This run uses the ASAP7 PDK with modified .lib files. The gates' delay, capacitance and power values were changed, so the results differ from those of the original ASAP7. The other PDK files (.lef, .gds, wire RC) are unchanged.

===== src/rtl/fetch_pc_unit_if.sv =====
// Fetch-unit handshake bundle: PC redirect in, instruction-memory request/response, decode-side buffer head.
interface fetch_pc_unit_if;
    logic        redirect;
    logic [31:0] redirect_pc;
    logic        imem_req;
    logic [31:0] imem_addr;
    logic        imem_ready;
    logic        imem_rvalid;
    logic [31:0] imem_rdata;
    logic        if_valid;
    logic        if_ready;
    logic [31:0] if_pc;
    logic [31:0] if_instr;

    // The fetch unit drives the request and the buffer head.
    modport master (
        input  redirect,
        input  redirect_pc,
        output imem_req,
        output imem_addr,
        input  imem_ready,
        input  imem_rvalid,
        input  imem_rdata,
        output if_valid,
        input  if_ready,
        output if_pc,
        output if_instr
    );

    modport slave (
        output redirect,
        output redirect_pc,
        input  imem_req,
        input  imem_addr,
        output imem_ready,
        output imem_rvalid,
        output imem_rdata,
        input  if_valid,
        output if_ready,
        input  if_pc,
        input  if_instr
    );
endinterface


===== src/rtl/fetch_pc_unit.sv =====
// RV32I program counter and fetch sequencer: one outstanding word fetch, redirect/flush handling,
// and a small in-order buffer of {pc, instruction} pairs for decode.
module fetch_pc_unit #(
    parameter logic [31:0] RESET_PC = 32'h0000_0000,
    parameter int unsigned DEPTH    = 2
) (
    input logic             clk,
    input logic             rst_n,
    fetch_pc_unit_if.master bus
);

    localparam int unsigned PTR_W = (DEPTH > 2) ? $clog2(DEPTH) : 1;
    localparam int unsigned CNT_W = $clog2(DEPTH + 1);

    typedef enum logic {
        S_REQ  = 1'b0,
        S_WAIT = 1'b1
    } state_e;

    typedef struct packed {
        logic [31:0] pc;
        logic [31:0] instr;
    } entry_t;

    state_e             state_q,   state_d;
    logic [31:0]        pc_q,      pc_d;
    logic [31:0]        req_pc_q,  req_pc_d;
    logic               discard_q, discard_d;
    logic [PTR_W-1:0]   head_q,    head_d;
    logic [PTR_W-1:0]   tail_q,    tail_d;
    logic [CNT_W-1:0]   count_q,   count_d;
    entry_t             fifo_q [DEPTH];

    logic               fifo_full;
    logic               fifo_empty;
    logic               accept;
    logic               rsp;
    logic               push;
    logic               pop;
    entry_t             head_entry;

    function automatic logic [PTR_W-1:0] ptr_inc(input logic [PTR_W-1:0] p);
        return (p == PTR_W'(DEPTH - 1)) ? '0 : p + PTR_W'(1);
    endfunction

    assign fifo_full  = (count_q == CNT_W'(DEPTH));
    assign fifo_empty = (count_q == '0);
    assign head_entry = fifo_q[head_q];

    // Request depends only on registered state so redirect never glitches the bus.
    assign bus.imem_req  = (state_q == S_REQ) && !fifo_full && rst_n;
    assign bus.imem_addr = pc_q;
    assign bus.if_valid  = !fifo_empty && rst_n;
    assign bus.if_pc     = bus.if_valid ? head_entry.pc    : '0;
    assign bus.if_instr  = bus.if_valid ? head_entry.instr : '0;

    assign accept = bus.imem_req && bus.imem_ready;
    assign rsp    = (state_q == S_WAIT) && bus.imem_rvalid;
    assign push   = rsp && !discard_q && !bus.redirect && rst_n;
    assign pop    = bus.if_valid && bus.if_ready && !bus.redirect;

    // Next-state: redirect outranks accept, response, push and pop.
    always_comb begin
        state_d   = state_q;
        pc_d      = pc_q;
        req_pc_d  = req_pc_q;
        discard_d = discard_q;
        head_d    = head_q;
        tail_d    = tail_q;
        count_d   = count_q;

        if (bus.redirect) begin
            pc_d    = {bus.redirect_pc[31:2], 2'b00};
            head_d  = '0;
            tail_d  = '0;
            count_d = '0;
            unique case (state_q)
                S_REQ: begin
                    if (accept) begin
                        req_pc_d  = pc_q;
                        state_d   = S_WAIT;
                        discard_d = 1'b1;
                    end
                end
                S_WAIT: begin
                    if (bus.imem_rvalid) begin
                        state_d   = S_REQ;
                        discard_d = 1'b0;
                    end else begin
                        discard_d = 1'b1;
                    end
                end
                default: ;
            endcase
        end else begin
            unique case (state_q)
                S_REQ: begin
                    if (accept) begin
                        req_pc_d = pc_q;
                        pc_d     = pc_q + 32'd4;
                        state_d  = S_WAIT;
                    end
                end
                S_WAIT: begin
                    if (bus.imem_rvalid) begin
                        state_d   = S_REQ;
                        discard_d = 1'b0;
                    end
                end
                default: ;
            endcase

            if (push) begin
                tail_d = ptr_inc(tail_q);
            end
            if (pop) begin
                head_d = ptr_inc(head_q);
            end
            unique case ({push, pop})
                2'b10:   count_d = count_q + CNT_W'(1);
                2'b01:   count_d = count_q - CNT_W'(1);
                default: ;
            endcase
        end
    end

    always_ff @(posedge clk) begin
        if (!rst_n) begin
            state_q   <= S_REQ;
            pc_q      <= {RESET_PC[31:2], 2'b00};
            req_pc_q  <= '0;
            discard_q <= 1'b0;
            head_q    <= '0;
            tail_q    <= '0;
            count_q   <= '0;
        end else begin
            state_q   <= state_d;
            pc_q      <= pc_d;
            req_pc_q  <= req_pc_d;
            discard_q <= discard_d;
            head_q    <= head_d;
            tail_q    <= tail_d;
            count_q   <= count_d;
        end
    end

    // Buffer storage needs no reset; count gates visibility.
    always_ff @(posedge clk) begin
        if (push) begin
            fifo_q[tail_q] <= '{pc: req_pc_q, instr: bus.imem_rdata};
        end
    end

    // A response with nothing outstanding is a memory-side protocol error.
    a_no_rvalid_in_req : assert property (
        @(posedge clk) disable iff (!rst_n) !((state_q == S_REQ) && bus.imem_rvalid)
    );

endmodule


===== src/flat_wrapper.sv =====
// flat-port wrapper written by rule: the top's interface ports become plain ports
module fetch_pc_unit_flat 
#(
    parameter logic [31:0] RESET_PC = 32'h0000_0000,
    parameter int unsigned DEPTH    = 2
)
  (clk, rst_n, bus_redirect, bus_redirect_pc, bus_imem_req, bus_imem_addr, bus_imem_ready, bus_imem_rvalid, bus_imem_rdata, bus_if_valid, bus_if_ready, bus_if_pc, bus_if_instr);
  fetch_pc_unit_if bus_i ();
  input logic clk;
  input logic rst_n;
  input wire logic [$bits(bus_i.redirect)-1:0] bus_redirect;
  input wire logic [$bits(bus_i.redirect_pc)-1:0] bus_redirect_pc;
  output wire logic [$bits(bus_i.imem_req)-1:0] bus_imem_req;
  output wire logic [$bits(bus_i.imem_addr)-1:0] bus_imem_addr;
  input wire logic [$bits(bus_i.imem_ready)-1:0] bus_imem_ready;
  input wire logic [$bits(bus_i.imem_rvalid)-1:0] bus_imem_rvalid;
  input wire logic [$bits(bus_i.imem_rdata)-1:0] bus_imem_rdata;
  output wire logic [$bits(bus_i.if_valid)-1:0] bus_if_valid;
  input wire logic [$bits(bus_i.if_ready)-1:0] bus_if_ready;
  output wire logic [$bits(bus_i.if_pc)-1:0] bus_if_pc;
  output wire logic [$bits(bus_i.if_instr)-1:0] bus_if_instr;
  assign bus_i.redirect = bus_redirect;
  assign bus_i.redirect_pc = bus_redirect_pc;
  assign bus_imem_req = bus_i.imem_req;
  assign bus_imem_addr = bus_i.imem_addr;
  assign bus_i.imem_ready = bus_imem_ready;
  assign bus_i.imem_rvalid = bus_imem_rvalid;
  assign bus_i.imem_rdata = bus_imem_rdata;
  assign bus_if_valid = bus_i.if_valid;
  assign bus_i.if_ready = bus_if_ready;
  assign bus_if_pc = bus_i.if_pc;
  assign bus_if_instr = bus_i.if_instr;
  fetch_pc_unit #(.RESET_PC(RESET_PC), .DEPTH(DEPTH)) u_core (.clk(clk), .rst_n(rst_n), .bus(bus_i));
endmodule

===== config.mk =====
export PLATFORM = asap7
export DESIGN_NAME = fetch_pc_unit_flat
export DESIGN_NICKNAME = d
export VERILOG_FILES = /design/src/rtl/fetch_pc_unit_if.sv /design/src/rtl/fetch_pc_unit.sv /design/src/flat_wrapper.sv
export SDC_FILE = /design/constraint.sdc
export NUM_CORES = 1
export LEC_CHECK = 0
export BUFFER_PORTS_ARGS = -buffer_cell BUFx2_ASAP7_75t_R
export CAP_MARGIN = 20
export CORE_UTILIZATION = 45
export CORNER = TC
export DETAILED_ROUTE_END_ITERATION = 16
export PLACE_DENSITY = 0.65
export SYNTH_ARGS = -nofsm -noshare
export SYNTH_HDL_FRONTEND = slang
export SYNTH_SLANG_ARGS = --single-unit
export TC_NLDM_LIB_FILES = /design/modified/asap7sc7p5t_AO_RVT_TT_nldm_211120.lib /design/modified/asap7sc7p5t_INVBUF_RVT_TT_nldm_220122.lib /design/modified/asap7sc7p5t_OA_RVT_TT_nldm_211120.lib /design/modified/asap7sc7p5t_SIMPLE_RVT_TT_nldm_211120.lib /design/modified/asap7sc7p5t_SEQ_RVT_TT_nldm_220123.lib
export TNS_END_PERCENT = 10

===== constraint.sdc =====
# times in ps, capacitances in fF
create_clock -name clk -period 420 [get_ports clk]
set_input_delay 0 -clock clk [delete_from_list [all_inputs] [get_ports clk]]
set_output_delay 0 -clock clk [all_outputs]
set_load 0.5 [all_outputs]

===== asap7_excerpts/config.mk =====
# Excerpt of asap7/config.mk
# The design's config.mk overrides what is set with ?=.
export DONT_USE_CELLS          = *x1p*_ASAP7* *xp*_ASAP7*
export DONT_USE_CELLS          += SDF* ICG*
export IO_PLACER_H             ?= M4
export IO_PLACER_V             ?= M5
export PLACE_DENSITY ?= 0.60
export MIN_ROUTING_LAYER       ?= M2
export MIN_CLK_ROUTING_LAYER   ?= M4
export MAX_ROUTING_LAYER       ?= M7

===== asap7_excerpts/tech.lef =====
# Excerpt of asap7/lef/asap7_tech_1x_201209.lef
LAYER M2
  TYPE ROUTING ;
  DIRECTION HORIZONTAL ;
  WIDTH 0.018 ;
  PITCH 0.045 0.036 ;
END M2
LAYER M3
  TYPE ROUTING ;
  DIRECTION VERTICAL ;
  PITCH 0.036 ;
  WIDTH 0.018 ;
END M3
LAYER M4
  TYPE ROUTING ;
  DIRECTION HORIZONTAL ;
  PITCH 0.048 ;
  WIDTH 0.024 ;
END M4
LAYER M5
  TYPE ROUTING ;
  DIRECTION VERTICAL ;
  PITCH 0.048 ;
  WIDTH 0.024 ;
END M5
LAYER M6
  TYPE ROUTING ;
  DIRECTION HORIZONTAL ;
  PITCH 0.064 ;
  WIDTH 0.032 ;
END M6
LAYER M7
  TYPE ROUTING ;
  DIRECTION VERTICAL ;
  PITCH 0.064 ;
  WIDTH 0.032 ;
  TYPE ROUTING ;
  DIRECTION VERTICAL ;
END M7
# Excerpt of asap7/lef/asap7sc7p5t_28_R_1x_220121a.lef
SITE asap7sc7p5t
  CLASS CORE ;
  SIZE 0.054 BY 0.270 ;
END asap7sc7p5t

===== asap7_excerpts/setRC.tcl =====
# Excerpt of asap7/setRC.tcl
# kohm/um and fF/um, for estimates until the routed wires are extracted.
set_layer_rc -layer M2 -resistance 4.62311E-02 -capacitance 1.84542E-01
set_layer_rc -layer M3 -resistance 3.63251E-02 -capacitance 1.53955E-01
set_layer_rc -layer M4 -resistance 2.03083E-02 -capacitance 1.89434E-01
set_layer_rc -layer M5 -resistance 1.93005E-02 -capacitance 1.71593E-01
set_layer_rc -layer M6 -resistance 1.18619E-02 -capacitance 1.76146E-01
set_layer_rc -layer M7 -resistance 1.25311E-02 -capacitance 1.47030E-01
set_wire_rc -signal -resistance 3.23151E-02 -capacitance 1.73323E-01
set_wire_rc -clock -resistance 5.13971E-02 -capacitance 1.44549E-01

===== asap7_excerpts/modified/cells.lib =====
/* modified .lib: these are not the original PDK's values */
/* An excerpt, not the whole library; the values are the modified ones that the flow read. Cells:
   for some kinds of gate, the type with the most instances after synthesis of run 1. Some cells of
   the worst setup path after layout of run 1 are included. Delay tables are given for some arcs of
   that path, cut to the rows and columns near its slews and loads. Where several tables fit an
   arc's edges, the slowest sets its delay; tables that set no delay on this path are left out.
   Further tables are examples, with their first few index points only. Units and nominal
   conditions, the same in each file, are given once. Other cells, attributes and tables are
   omitted. */
/* /design/modified/asap7sc7p5t_AO_RVT_TT_nldm_211120.lib (modified) */
library (asap7sc7p5t_AO_RVT_TT_nldm_211120) {
  delay_model : table_lookup;
  capacitive_load_unit (1,ff);
  leakage_power_unit : "1pW";
  time_unit : "1ps";
  voltage_unit : "1V";
  input_threshold_pct_fall : 50;
  input_threshold_pct_rise : 50;
  nom_voltage : 0.7;
  output_threshold_pct_fall : 50;
  output_threshold_pct_rise : 50;
  slew_lower_threshold_pct_fall : 10;
  slew_lower_threshold_pct_rise : 10;
  slew_upper_threshold_pct_fall : 90;
  slew_upper_threshold_pct_rise : 90;
  lu_table_template (delay_template_7x7_x1) {
    variable_1 : input_net_transition;
    variable_2 : total_output_net_capacitance;
  }
  cell (AO21x1_ASAP7_75t_R) {
    area : 0.08748;
    leakage_power () {
      value : 202.626;
    }
    pin (Y) {
      direction : output;
      function : "(A1 * A2) + (B)";
      max_capacitance : 46.08;
    }
    pin (A1) {
      direction : input;
      capacitance : 0.4337;
      rise_capacitance : 0.4337;
      fall_capacitance : 0.427034;
    }
    pin (A2) {
      direction : input;
      capacitance : 0.444616;
      rise_capacitance : 0.444616;
      fall_capacitance : 0.444296;
    }
    pin (B) {
      direction : input;
      capacitance : 0.445175;
      rise_capacitance : 0.440318;
      fall_capacitance : 0.445175;
    }
  }
  cell (AO32x1_ASAP7_75t_R) {
    area : 0.11664;
    pin (Y) {
      direction : output;
      function : "(A1 * A2 * A3) + (B1 * B2)";
      max_capacitance : 46.08;
      timing () {
        related_pin : "A3";
        timing_sense : positive_unate;
        timing_type : combinational;
        when : "(A1 * A2 * B1 * !B2)";
        cell_fall (delay_template_7x7_x1) {
          index_1 ("5, 10, 20");
          index_2 ("0.72, 1.44");
          values ( \
            "24.475, 27.3047", \
            "25.6284, 28.4479", \
            "27.8146, 30.641" \
          );
        }
      }
    }
    pin (A1) {
      direction : input;
      capacitance : 0.391871;
      rise_capacitance : 0.388839;
      fall_capacitance : 0.391871;
    }
    pin (A2) {
      direction : input;
      capacitance : 0.32516;
      rise_capacitance : 0.32516;
      fall_capacitance : 0.322282;
    }
    pin (A3) {
      direction : input;
      capacitance : 0.362955;
      rise_capacitance : 0.362955;
      fall_capacitance : 0.35962;
    }
    pin (B1) {
      direction : input;
      capacitance : 0.34558;
      rise_capacitance : 0.34558;
      fall_capacitance : 0.345569;
    }
    pin (B2) {
      direction : input;
      capacitance : 0.312884;
      rise_capacitance : 0.312884;
      fall_capacitance : 0.30847;
    }
  }
}
/* /design/modified/asap7sc7p5t_INVBUF_RVT_TT_nldm_220122.lib (modified) */
library (asap7sc7p5t_INVBUF_RVT_TT_nldm_211120) {
  lu_table_template (delay_template_7x7_x1) {
    variable_1 : input_net_transition;
    variable_2 : total_output_net_capacitance;
  }
  power_lut_template (power_template_7x7_x1) {
    variable_1 : input_transition_time;
    variable_2 : total_output_net_capacitance;
  }
  cell (BUFx2_ASAP7_75t_R) {
    area : 0.0729;
    leakage_power () {
      value : 175.99;
    }
    pin (Y) {
      direction : output;
      function : "A";
      max_capacitance : 92.16;
      timing () {
        related_pin : "A";
        timing_sense : positive_unate;
        timing_type : combinational;
        cell_fall (delay_template_7x7_x1) {
          index_1 ("5, 10, 20");
          index_2 ("1.44, 2.88, 5.76");
          values ( \
            "16.9915, 19.7963, 24.6381", \
            "18.542, 21.3667, 26.2091", \
            "21.9276, 24.6736, 29.4543" \
          );
        }
      }
      internal_power () {
        related_pin : "A";
        rise_power (power_template_7x7_x1) {
          index_1 ("5, 10");
          index_2 ("1.44, 2.88, 5.76");
          values ( \
            "0.140772, 0.147504, 0.153583", \
            "0.13782, 0.143993, 0.150877" \
          );
        }
      }
    }
    pin (A) {
      direction : input;
      capacitance : 0.411395;
      rise_capacitance : 0.411395;
      fall_capacitance : 0.411357;
    }
  }
  cell (INVx1_ASAP7_75t_R) {
    area : 0.04374;
    leakage_power () {
      value : 93.109;
    }
    pin (Y) {
      direction : output;
      function : "!A";
      max_capacitance : 46.08;
      timing () {
        related_pin : "A";
        timing_sense : negative_unate;
        timing_type : combinational;
        cell_rise (delay_template_7x7_x1) {
          index_1 ("5, 10");
          index_2 ("0.72, 1.44, 2.88");
          values ( \
            "9.53187, 13.5809, 21.4942", \
            "12.0051, 16.0299, 23.8918" \
          );
        }
      }
    }
    pin (A) {
      direction : input;
      capacitance : 0.576533;
      rise_capacitance : 0.576533;
      fall_capacitance : 0.576272;
    }
  }
}
/* /design/modified/asap7sc7p5t_OA_RVT_TT_nldm_211120.lib (modified) */
library (asap7sc7p5t_OA_RVT_TT_nldm_211120) {
  lu_table_template (delay_template_7x7_x1) {
    variable_1 : input_net_transition;
    variable_2 : total_output_net_capacitance;
  }
  cell (OA211x2_ASAP7_75t_R) {
    area : 0.11664;
    leakage_power () {
      value : 270.943;
    }
    pin (Y) {
      direction : output;
      function : "(A1 * B * C) + (A2 * B * C)";
      max_capacitance : 92.16;
      timing () {
        related_pin : "A1";
        timing_sense : positive_unate;
        timing_type : combinational;
        cell_rise (delay_template_7x7_x1) {
          index_1 ("5, 10, 20");
          index_2 ("1.44, 2.88");
          values ( \
            "25.7887, 29.8929", \
            "27.17, 31.2792", \
            "30.204, 34.2985" \
          );
        }
      }
    }
    pin (A1) {
      direction : input;
      capacitance : 0.395355;
      rise_capacitance : 0.39133;
      fall_capacitance : 0.395355;
    }
    pin (A2) {
      direction : input;
      capacitance : 0.418695;
      rise_capacitance : 0.418487;
      fall_capacitance : 0.418695;
    }
    pin (B) {
      direction : input;
      capacitance : 0.318988;
      rise_capacitance : 0.318988;
      fall_capacitance : 0.313915;
    }
    pin (C) {
      direction : input;
      capacitance : 0.327608;
      rise_capacitance : 0.327608;
      fall_capacitance : 0.320643;
    }
  }
}
/* /design/modified/asap7sc7p5t_SIMPLE_RVT_TT_nldm_211120.lib (modified) */
library (asap7sc7p5t_SIMPLE_RVT_TT_nldm_211120) {
  lu_table_template (delay_template_7x7_x1) {
    variable_1 : input_net_transition;
    variable_2 : total_output_net_capacitance;
  }
  power_lut_template (power_template_7x7_x1) {
    variable_1 : input_transition_time;
    variable_2 : total_output_net_capacitance;
  }
  cell (AND2x2_ASAP7_75t_R) {
    area : 0.08748;
    leakage_power () {
      value : 286.091;
    }
    pin (Y) {
      direction : output;
      function : "(A * B)";
      max_capacitance : 92.16;
      timing () {
        related_pin : "A";
        timing_sense : positive_unate;
        timing_type : combinational;
        cell_rise (delay_template_7x7_x1) {
          index_1 ("5, 10");
          index_2 ("1.44, 2.88, 5.76");
          values ( \
            "18.6405, 22.0778, 28.0498", \
            "19.8025, 23.2294, 29.2244" \
          );
        }
      }
    }
    pin (A) {
      direction : input;
      capacitance : 0.517159;
      rise_capacitance : 0.517159;
      fall_capacitance : 0.50301;
    }
    pin (B) {
      direction : input;
      capacitance : 0.563165;
      rise_capacitance : 0.562847;
      fall_capacitance : 0.563165;
    }
  }
  cell (NAND2x1_ASAP7_75t_R) {
    area : 0.08748;
    leakage_power () {
      value : 116.781;
    }
    pin (Y) {
      direction : output;
      function : "(!A) + (!B)";
      max_capacitance : 46.08;
      timing () {
        related_pin : "A";
        timing_sense : negative_unate;
        timing_type : combinational;
        cell_rise (delay_template_7x7_x1) {
          index_1 ("5, 10, 20");
          index_2 ("0.72, 1.44, 2.88");
          values ( \
            "11.7261, 15.0757, 21.6088", \
            "13.6645, 17.124, 23.6353", \
            "17.7983, 21.1926, 27.7846" \
          );
        }
      }
      internal_power () {
        related_pin : "B";
        rise_power (power_template_7x7_x1) {
          index_1 ("5, 10");
          index_2 ("0.72, 1.44, 2.88");
          values ( \
            "0.242369, 0.25201, 0.259819", \
            "0.232834, 0.240388, 0.249125" \
          );
        }
      }
    }
    pin (A) {
      direction : input;
      capacitance : 0.742637;
      rise_capacitance : 0.742637;
      fall_capacitance : 0.715478;
    }
    pin (B) {
      direction : input;
      capacitance : 0.742748;
      rise_capacitance : 0.741632;
      fall_capacitance : 0.742748;
    }
  }
  cell (NOR2x1_ASAP7_75t_R) {
    area : 0.08748;
    leakage_power () {
      value : 132.942;
    }
    pin (Y) {
      direction : output;
      function : "(!A * !B)";
      max_capacitance : 46.08;
      timing () {
        related_pin : "A";
        timing_sense : negative_unate;
        timing_type : combinational;
        cell_rise (delay_template_7x7_x1) {
          index_1 ("5, 10");
          index_2 ("0.72, 1.44");
          values ( \
            "10.0658, 13.1087", \
            "11.6966, 14.7635" \
          );
        }
      }
    }
    pin (A) {
      direction : input;
      capacitance : 0.831129;
      rise_capacitance : 0.799907;
      fall_capacitance : 0.831129;
    }
    pin (B) {
      direction : input;
      capacitance : 0.844259;
      rise_capacitance : 0.844259;
      fall_capacitance : 0.842209;
    }
  }
  cell (OR3x1_ASAP7_75t_R) {
    area : 0.08748;
    leakage_power () {
      value : 155.095;
    }
    pin (Y) {
      direction : output;
      function : "(A) + (B) + (C)";
      max_capacitance : 46.08;
    }
    pin (A) {
      direction : input;
      capacitance : 0.544188;
      rise_capacitance : 0.544188;
      fall_capacitance : 0.542259;
    }
    pin (B) {
      direction : input;
      capacitance : 0.508817;
      rise_capacitance : 0.498404;
      fall_capacitance : 0.508817;
    }
    pin (C) {
      direction : input;
      capacitance : 0.50908;
      rise_capacitance : 0.497695;
      fall_capacitance : 0.50908;
    }
  }
  cell (OR4x1_ASAP7_75t_R) {
    area : 0.10206;
    pin (Y) {
      direction : output;
      function : "(A) + (B) + (C) + (D)";
      max_capacitance : 46.08;
      timing () {
        related_pin : "C";
        timing_sense : positive_unate;
        timing_type : combinational;
        cell_fall (delay_template_7x7_x1) {
          index_1 ("20, 40, 80, 160, 320");
          index_2 ("0.72, 1.44, 2.88, 5.76, 11.52, 23.04");
          values ( \
            "58.5656, 64.6944, 74.5777, 91.1456, 120.702, 177.288", \
            "64.353, 70.4622, 80.3295, 96.8641, 126.473, 182.998", \
            "73.3571, 79.7391, 89.9916, 106.918, 136.677, 193.271", \
            "86.6985, 93.378, 104.087, 121.45, 151.669, 208.879", \
            "108.696, 116.093, 127.553, 145.627, 176.448, 233.786" \
          );
        }
      }
    }
    pin (A) {
      direction : input;
      capacitance : 0.548481;
      rise_capacitance : 0.548481;
      fall_capacitance : 0.545098;
    }
    pin (B) {
      direction : input;
      capacitance : 0.507707;
      rise_capacitance : 0.497788;
      fall_capacitance : 0.507707;
    }
    pin (C) {
      direction : input;
      capacitance : 0.503955;
      rise_capacitance : 0.494067;
      fall_capacitance : 0.503955;
    }
    pin (D) {
      direction : input;
      capacitance : 0.521853;
      rise_capacitance : 0.510409;
      fall_capacitance : 0.521853;
    }
  }
  cell (TIELOx1_ASAP7_75t_R) {
    area : 0.04374;
    leakage_power () {
      value : 3.60919;
    }
    pin (L) {
      direction : output;
      function : "0";
    }
  }
  cell (XNOR2x1_ASAP7_75t_R) {
    area : 0.17496;
    pin (Y) {
      direction : output;
      function : "(A * B) + (!A * !B)";
      max_capacitance : 46.08;
      timing () {
        related_pin : "B";
        timing_sense : positive_unate;
        timing_type : combinational;
        when : "A";
        cell_fall (delay_template_7x7_x1) {
          index_1 ("20, 40, 80");
          index_2 ("0.72, 1.44");
          values ( \
            "24.5117, 27.1302", \
            "30.7755, 33.4423", \
            "39.4323, 42.1917" \
          );
        }
      }
    }
    pin (A) {
      direction : input;
      capacitance : 1.59554;
      rise_capacitance : 1.56068;
      fall_capacitance : 1.59554;
    }
    pin (B) {
      direction : input;
      capacitance : 1.59217;
      rise_capacitance : 1.58071;
      fall_capacitance : 1.59217;
    }
  }
  cell (XNOR2x2_ASAP7_75t_R) {
    area : 0.16038;
    leakage_power () {
      value : 371.363;
    }
    pin (Y) {
      direction : output;
      function : "(A * B) + (!A * !B)";
      max_capacitance : 92.16;
    }
    pin (A) {
      direction : input;
      capacitance : 1.02129;
      rise_capacitance : 1.01681;
      fall_capacitance : 1.02129;
    }
    pin (B) {
      direction : input;
      capacitance : 0.987365;
      rise_capacitance : 0.987365;
      fall_capacitance : 0.877559;
    }
  }
}
/* /design/modified/asap7sc7p5t_SEQ_RVT_TT_nldm_220123.lib (modified) */
library (asap7sc7p5t_SEQ_RVT_TT_nldm_220123) {
  lu_table_template (delay_template_7x7) {
    variable_1 : input_net_transition;
    variable_2 : total_output_net_capacitance;
  }
  power_lut_template (passive_power_template_7x1) {
    variable_1 : input_transition_time;
  }
  cell (DFFHQNx1_ASAP7_75t_R) {
    area : 0.2916;
    leakage_power () {
      value : 307.848;
    }
    pin (QN) {
      direction : output;
      function : "IQN";
      max_capacitance : 46.08;
      timing () {
        related_pin : "CLK";
        timing_sense : non_unate;
        timing_type : rising_edge;
        cell_fall (delay_template_7x7) {
          index_1 ("5, 10, 20, 40");
          index_2 ("2.88, 5.76, 11.52");
          values ( \
            "59.5343, 72.0849, 92.9228", \
            "61.2899, 73.8409, 94.6737", \
            "64.5938, 77.1479, 97.988", \
            "70.2779, 82.8341, 103.69" \
          );
        }
      }
    }
    pin (CLK) {
      direction : input;
      capacitance : 0.346557;
      rise_capacitance : 0.346361;
      fall_capacitance : 0.346557;
      internal_power () {
        when : "(!D * !QN)";
        fall_power (passive_power_template_7x1) {
          index_1 ("5, 10");
          values ( \
            "0.677128, 0.673078" \
          );
        }
      }
    }
    pin (D) {
      direction : input;
      capacitance : 0.40794;
      rise_capacitance : 0.40794;
      fall_capacitance : 0.405665;
    }
    ff (IQN,IQNN) {
      clocked_on : "CLK";
      next_state : "!D";
    }
  }
}

Results with the modified .lib:
# Use of the excerpt's cells after synthesis of run 1
# synth_cells_by_type
cell,count,area_um2
BUFx2,192,13.997
DFFHQNx1,191,55.696
NAND2x1,133,11.635
INVx1,100,4.374
OA211x2,92,10.731
AND2x2,75,6.561
AO21x1,70,6.124
NOR2x1,52,4.549
OR3x1,25,2.187
AO32x1,21,2.449
OR4x1,16,1.633
XNOR2x2,6,0.962
XNOR2x1,2,0.350
TIELOx1,1,0.044
other types (18),127,14.478
all cells,1103,135.769

# Slew, load and delay along the final worst setup path of run 1
# Extracted parasitics: loads include the wires, and delays are computed at the effective capacitance, not at the whole load.
# layout_launch
path_type,register to register
launch_clock_arrival_ps,69.5
# layout_arcs
cell,pins,edge_in_out,wire_delay_in_ps,input_transition_ps,fanout,load_fF,arc_delay_ps,t_out_ps
DFFHQNx1,CLK->QN,rise->fall,0.0,13.3,6,4.38,68.5,138.0
OR4x1,C->Y,fall->fall,0.9,47.5,1,0.63,65.3,204.2
OR4x1,C->Y,fall->fall,0.1,20.2,8,6.44,93.8,298.1
OR4x1,C->Y,fall->fall,1.8,81.8,3,2.99,90.8,390.7
XNOR2x1,B->Y,fall->fall,0.2,46.9,1,0.45,31.3,422.2
AO32x1,A3->Y,fall->fall,0.0,15.1,1,0.45,25.7,447.9
BUFx2,A->Y,fall->fall,0.0,9.3,1,0.51,16.5,464.5
# layout_capture
arrival_ps,464.5
required_time_ps,485.2
slack_ps,20.7

Results with the modified .lib:
==> results of run 1 <==
## layout by cell type, fill, tap and decap left out, types with 31 or more instances in the layout
cell,n
NAND2x1,133
NOR2x1,52
AOI21x1,31
AND2x2,75
BUFx2,410
OA21x2,36
AO21x1,70
OA211x2,92
DFFHQNx1,190
INVx1,100
## through the flow
stage	hold WS (ps)	std cells
final	4.02	1496
after detailed placement	18.3	1218
after global placement	18.4	1218
after CTS	1.08	1496
after global routing	0.547	1496
after floorplan	0.668	1106
## registers in the layout, indices dropped and copies added, names as in the netlist, named ones only
signal                cells
u_core.bus.imem_addr     30
u_core.count_q            2
u_core.discard_q          1
u_core.fifo_q           124
u_core.head_q             1
u_core.req_pc_q          30
u_core.state_q            1
u_core.tail_q             1
## cell type report
type                    count  area, um^2
clock buffers              25        5.29
clock inverters             6       0.379
fillers                  1568         137
inverters                 100        4.37
multi-input cells         616        61.3
flip-flops and latches    191        55.7
well taps                 128        3.73
tie cells                   4       0.175
repair buffers            426        31.6
## how the worst min path moves through the flow
stage	from	to	slack, ps	cells after the start
final	bus_redirect_pc[28]	u_core.bus.imem_addr[28]	4	6
after CTS	bus_redirect_pc[25]	u_core.bus.imem_addr[25]	1	6
after global routing	bus_redirect_pc[24]	u_core.bus.imem_addr[24]	0.5	6
after global placement	bus_redirect_pc[4]	u_core.bus.imem_addr[4]	18	2
after floorplan	bus_imem_rvalid	u_core.discard_q	0.7	1
after detailed placement	bus_redirect_pc[3]	u_core.bus.imem_addr[3]	18	2
## where the power goes
part / switching (uW) / leakage, uW / internal (uW)
Sequential: 51.4 / 0.0574 / 777
Combinational: 74.4 / 0.162 / 144
Clock: 157 / 0.0109 / 214
Total: 283 / 0.230 / 1130
## per-layer routing
layer  share of wire  vias up  global-route usage
M7                 0        -                   0
M5             0.030        0              0.0210
M6                 0        0                   0
M1                 -     4052                   -
M3              0.46      509               0.170
M4             0.090       94              0.0306
M2              0.42     5322               0.214
## critical path, stage by stage, from the launching register on
cell and delay, ps:
DFFHQNx1 68, OR4x1 65, OR4x1 94, OR4x1 91, XNOR2x1 31, AO32x1 26, BUFx2 16
## cell families (layout without fill, tap and decap cells)
| logic type | Yosys count | in the layout |
|---|---|---|
| flops | 191 | 191 |
| simple gates | 327 | 327 |
| buf+inv | 295 | 557 |
| other cells | 1 | 4 |
| xor+xnor | 8 | 8 |
| compound gates | 281 | 281 |
==> results.ini, run 1 <==
[hold_path]
min_path_type = in -> reg

[clock_tree]
cts_sinks = 191
cts_resized = 0
cts_tree = built
cts_max_level = 4
cts.path.max_buffers = 2
insertion_delay_ps = 71
cts_setup_buffers = 0
cts_hold_buf = 247
clkSlewWorstSetupHoldPaths_ps = 14
cts_buffers = 17
root_buffer = BUFx4

[floorplan]
rows = 64
die_x_um = 19.4
core_area_um2 = 300
die-area_um2 = 375
die_y_um = 19.4
start_util = 0.453
io_pins = 168

[setup_path]
r2r_slack_ps = 21
cp.required_ps = 485
setup.worst_path.start = u_core.bus.imem_addr[13]
cp-start-kind = flip-flop
critPathKind = reg -> reg
end_kind = flip-flop
crit_fanout = 8
cp_data_arrival_time_ps = 464
crit_path_end = u_core.bus.imem_addr[21]
r2r_end = u_core.bus.imem_addr[21]
reg2regPathDepth = 6
r2r_start = u_core.bus.imem_addr[13]

[routing]
ant_nets = 0
vias = 9977
totalWireLength_mm = 2.76
drt_iter0_drc = 240
firstDrtPassIters = 4
via_per_inst = 6.67
wl_m4_um = 249
drc = 0
wl_m2_mm = 1.16
wl_m3_mm = 1.27
wl_per_cell_um = 1.84

[sta]
finalHoldViolCount = 0
finalSetupViolCount = 0
slew_viol_final = 0
finalCritPeriodShare = 0.951
max_freq_mhz = 2500
worst_slack_ps = 20.7
rsz0062_at_grt = false
relSlewSlack = 0.464
skew_ps = 4.56
min_period_ps = 399
max_slew.worst_pin.slew_ps = 171
tns_ps = 0

[synthesis]
synthXorXnorAreaFrac = 0.00966
synth_top_cell_area_share = 0.410
synth_top_area_cell = DFFHQNx1
ys.flop_type = DFFHQNx1
ys_top_cells_by_area = DFFHQNx1 (41%), BUFx2 (10%), NAND2x1 (8.6%)
syn_area_per_cell_um2 = 0.123
synth_area_um2 = 136
synth-compound-area-share = 0.227
yosysSeqAreaShare = 0.410
synthCells = 1103
synth_comb_area_leader = compound AO/OA/AOI/OAI gates
async_flop_share = 0
synth.distinct_cells = 32
synth-seq-cells = 191
synth_most_common_cell = BUFx2
yosys_warnings = 1
yosys.area_share.simple = 0.215
synthAdderAreaFrac = 0
synthTopCellsByCount = BUFx2 (192), DFFHQNx1 (191), NAND2x1 (133)

[run_status]
status = complete, no violations

[final_layout]
layout-drive-gt1-share = 0.495
fin_nets = 1426
fin_util = 0.543
final_area_um2 = 163
area_growth_pct = 19.7
antenna_cells = 0

[grt]
grt_overflow = 0
grt_max_degree = 78
grt_pass1_wl_mm = 4.33
grt_util_all_layers = 0.0891
first_global_vias = 9005

[placed_design]
place_area_um2 = 139
port_buffers = 161
gp_congestion = 0.539
hpwl_mm = 1.75
post-place-ws_ps = 34.5

[power_and_ir_drop]
power_density_mw_per_mm2 = 8720
p_leak_uw = 0.230
fin_total_pwr_uw = 1420
vdd.ir_drop.worst_mv = 2.46

[job]
drv_cap = 0

(Power assumes the default switching activity.)
==> inputs of run 2 (changes only) <==
SLEW_MARGIN = 10   (was default)
TNS_END_PERCENT = default   (was 10)
clock period = 430 ps   (was 420 ps; I/O delays follow)
Results with the modified .lib:
==> results.ini, run 2 (same netlist as run 1, synthesis figures left out) <==
[final_layout]
largest_register_ffs = 124  ; unchanged
antenna_cells = 0  ; unchanged
layout-drive-gt1-share = 0.495  ; about the same
final_common_cell = BUFx2
final_cell_mix = BUFx2 (414), DFFHQNx1 (190), NAND2x1 (133), INVx1 (100), OA211x2 (92)
regMostFlops = u_core.fifo_q
area_growth_pct = 19.5
fin_nets = 1426  ; unchanged

[floorplan]
die_x_um = 19.4  ; unchanged
die_y_um = 19.4  ; unchanged
core_area_um2 = 300  ; unchanged
die-area_um2 = 375  ; unchanged
rows = 64  ; unchanged
start_util = 0.453  ; unchanged
io_pins = 168  ; unchanged

[sta]
finalSetupViolCount = 0  ; unchanged
max_slew.worst_pin.slew_ps = 183  ; +12.0 ps
finalCritPeriodShare = 0.934  ; -0.0172
slew_viol_final = 0  ; unchanged
relSlewSlack = 0.427  ; -0.0376
max_freq_mhz = 2490  ; -0.53%
min_period_ps = 401  ; +2.12 ps
tns_ps = 0  ; unchanged
finalHoldViolCount = 0  ; unchanged
rsz0062_at_grt = false
worst_slack_ps = 28.5  ; +7.88 ps
skew_ps = 5.41  ; +0.855 ps

[routing]
via_per_inst = 6.57  ; -1.5%
ant_nets = 0  ; unchanged
vias = 9836  ; -1.4%
totalWireLength_mm = 2.74  ; -0.54%
wl_m3_mm = 1.24  ; -1.8%
wl_m2_mm = 1.17  ; +1.5%
wl_per_cell_um = 1.83  ; -0.61%
drt_iter0_drc = 255  ; +6.3%
drc = 0  ; unchanged
firstDrtPassIters = 4  ; unchanged
wl_m4_um = 244  ; -2.0%

[clock_tree]
root_buffer = BUFx4
clkSlewWorstSetupHoldPaths_ps = 16  ; +2 ps
cts_max_level = 4  ; unchanged
cts_resized = 0  ; unchanged
cts_tree = built
insertion_delay_ps = 72  ; about the same
cts_sinks = 191  ; unchanged
cts_buffers = 17  ; unchanged
cts.path.max_buffers = 2  ; unchanged

[placed_design]
port_buffers = 161  ; unchanged
hpwl_mm = 1.72  ; -1.8%
gp_congestion = 0.540  ; about the same
post-place-ws_ps = 49.2  ; +14.7 ps

[setup_path]
end_kind = flip-flop
cp_data_arrival_time_ps = 467  ; +2 ps
cp-start-kind = flip-flop
worstPathCellList = OR4x2, OR4x1, OR4x1, XNOR2x1, AO32x1, BUFx2
reg2regPathDepth = 6  ; unchanged
crit_fanout = 6  ; -2
crit_path_max_incr_delay_ps = 86  ; -8 ps
critPathKind = reg -> reg
crit_path_frequent_cell = OR4x1
cp.required_ps = 495  ; +10 ps
slowest_stage = OR4x1

[power_and_ir_drop]
sw_frac_of_total = 0.205  ; +0.00536
clkPwrFrac = 0.260  ; -0.002
pwr-share-comb = 0.155  ; about the same
power_density_mw_per_mm2 = 8510  ; -2.4%
power_switching_uw = 283  ; about the same
vdd.ir_drop.worst_mv = 2.78  ; +13%
p_leak_uw = 0.229  ; -0.65%
p_int_uw = 1100  ; -3.2%
seqPwrFrac = 0.586  ; +0.002

[hold_path]
holdPathStages = 6  ; unchanged
min_path_type = in -> reg

[grt]
grt_overflow = 0  ; unchanged
grt_pass1_wl_mm = 4.37  ; +0.88%
grt_util_all_layers = 0.0897  ; +0.000579
first_global_vias = 9045  ; +0.44%
grt_max_degree = 95  ; +22%

[job]
drv_cap = 0  ; unchanged

[run_status]
status = complete, no violations

-- run 2: cell count changes in the layout (fill, tap and decap cells not counted) --
cell,delta
INVx2,-2
BUFx16f,-1
INVx3,+2
INVx4,+3
BUFx2,+4
BUFx6f,-2
BUFx3,-3
-- run 2: timing repair --
action,in CTS,in global routing
hold endpoints to repair,113,6
setup buffers,0,0
hold buffers,246,6
endpoints found under the setup margin,0,0
-- run 2: worst paths after layout --
path / startpoint / endpoint / slack (ps)
max: u_core.bus.imem_addr[2] / u_core.bus.imem_addr[21] / 29
max reg2reg: u_core.bus.imem_addr[2] / u_core.bus.imem_addr[21] / 29
min: bus_imem_rvalid / u_core.discard_q / 3
min reg2reg: u_core.fifo_q[0][47] / u_core.fifo_q[0][47] / 49
-- run 2: worst max-delay path: cells and delay by family, from the launching register on --
family	cells	cell delay, ps
flip-flops	1	64
buffers and inverters	1	17
AND/OR/NAND/NOR	3	254
XOR/XNOR	1	31
AO/OA/AOI/OAI	1	27
-- run 2: final cells by class --
type,count,area [um^2]
clock buffer,23,4.90
clock inverter,9,0.671
fill,1541,137
inverter,100,4.37
multi-input combinational,616,61.3
sequential,191,55.7
tap,128,3.73
tie,4,0.175
timing repair buffer,426,31.4
-- run 2: through the flow --
| stage | std cells | power, uW | hold WS, ps | cell area (um^2) | util |
|---|---|---|---|---|---|
| finish | 1497 | 1380 | 3.42 | 162 | 0.542 |
| global route | 1497 | 1420 | 0.277 | 162 | 0.542 |
| CTS | 1491 | 1380 | 0.348 | 162 | 0.540 |
| detailed placement | 1213 | 988 | 18.1 | 138 | 0.462 |
| global placement | 1213 | 986 | 18.4 | 138 | 0.462 |
| floorplan | 1106 | 966 | 0.668 | 136 | - |
-- run 2: power groups by stage --
stage	clock network (uW)	logic (uW)	registers, uW
after global placement	0	159	827
after global routing	380	227	812
after detailed placement	0	161	827
final	359	214	809
after CTS	364	211	810
after floorplan	0	145	821
-- run 2: per-layer routing --
layer	up-vias	track usage	part of all wire
M1	4052	-	-
M2	5214	0.223	0.43
M3	472	0.167	0.45
M4	98	0.0276	0.089
M5	0	0.0211	0.030
M6	0	0	0
M7	-	0	0
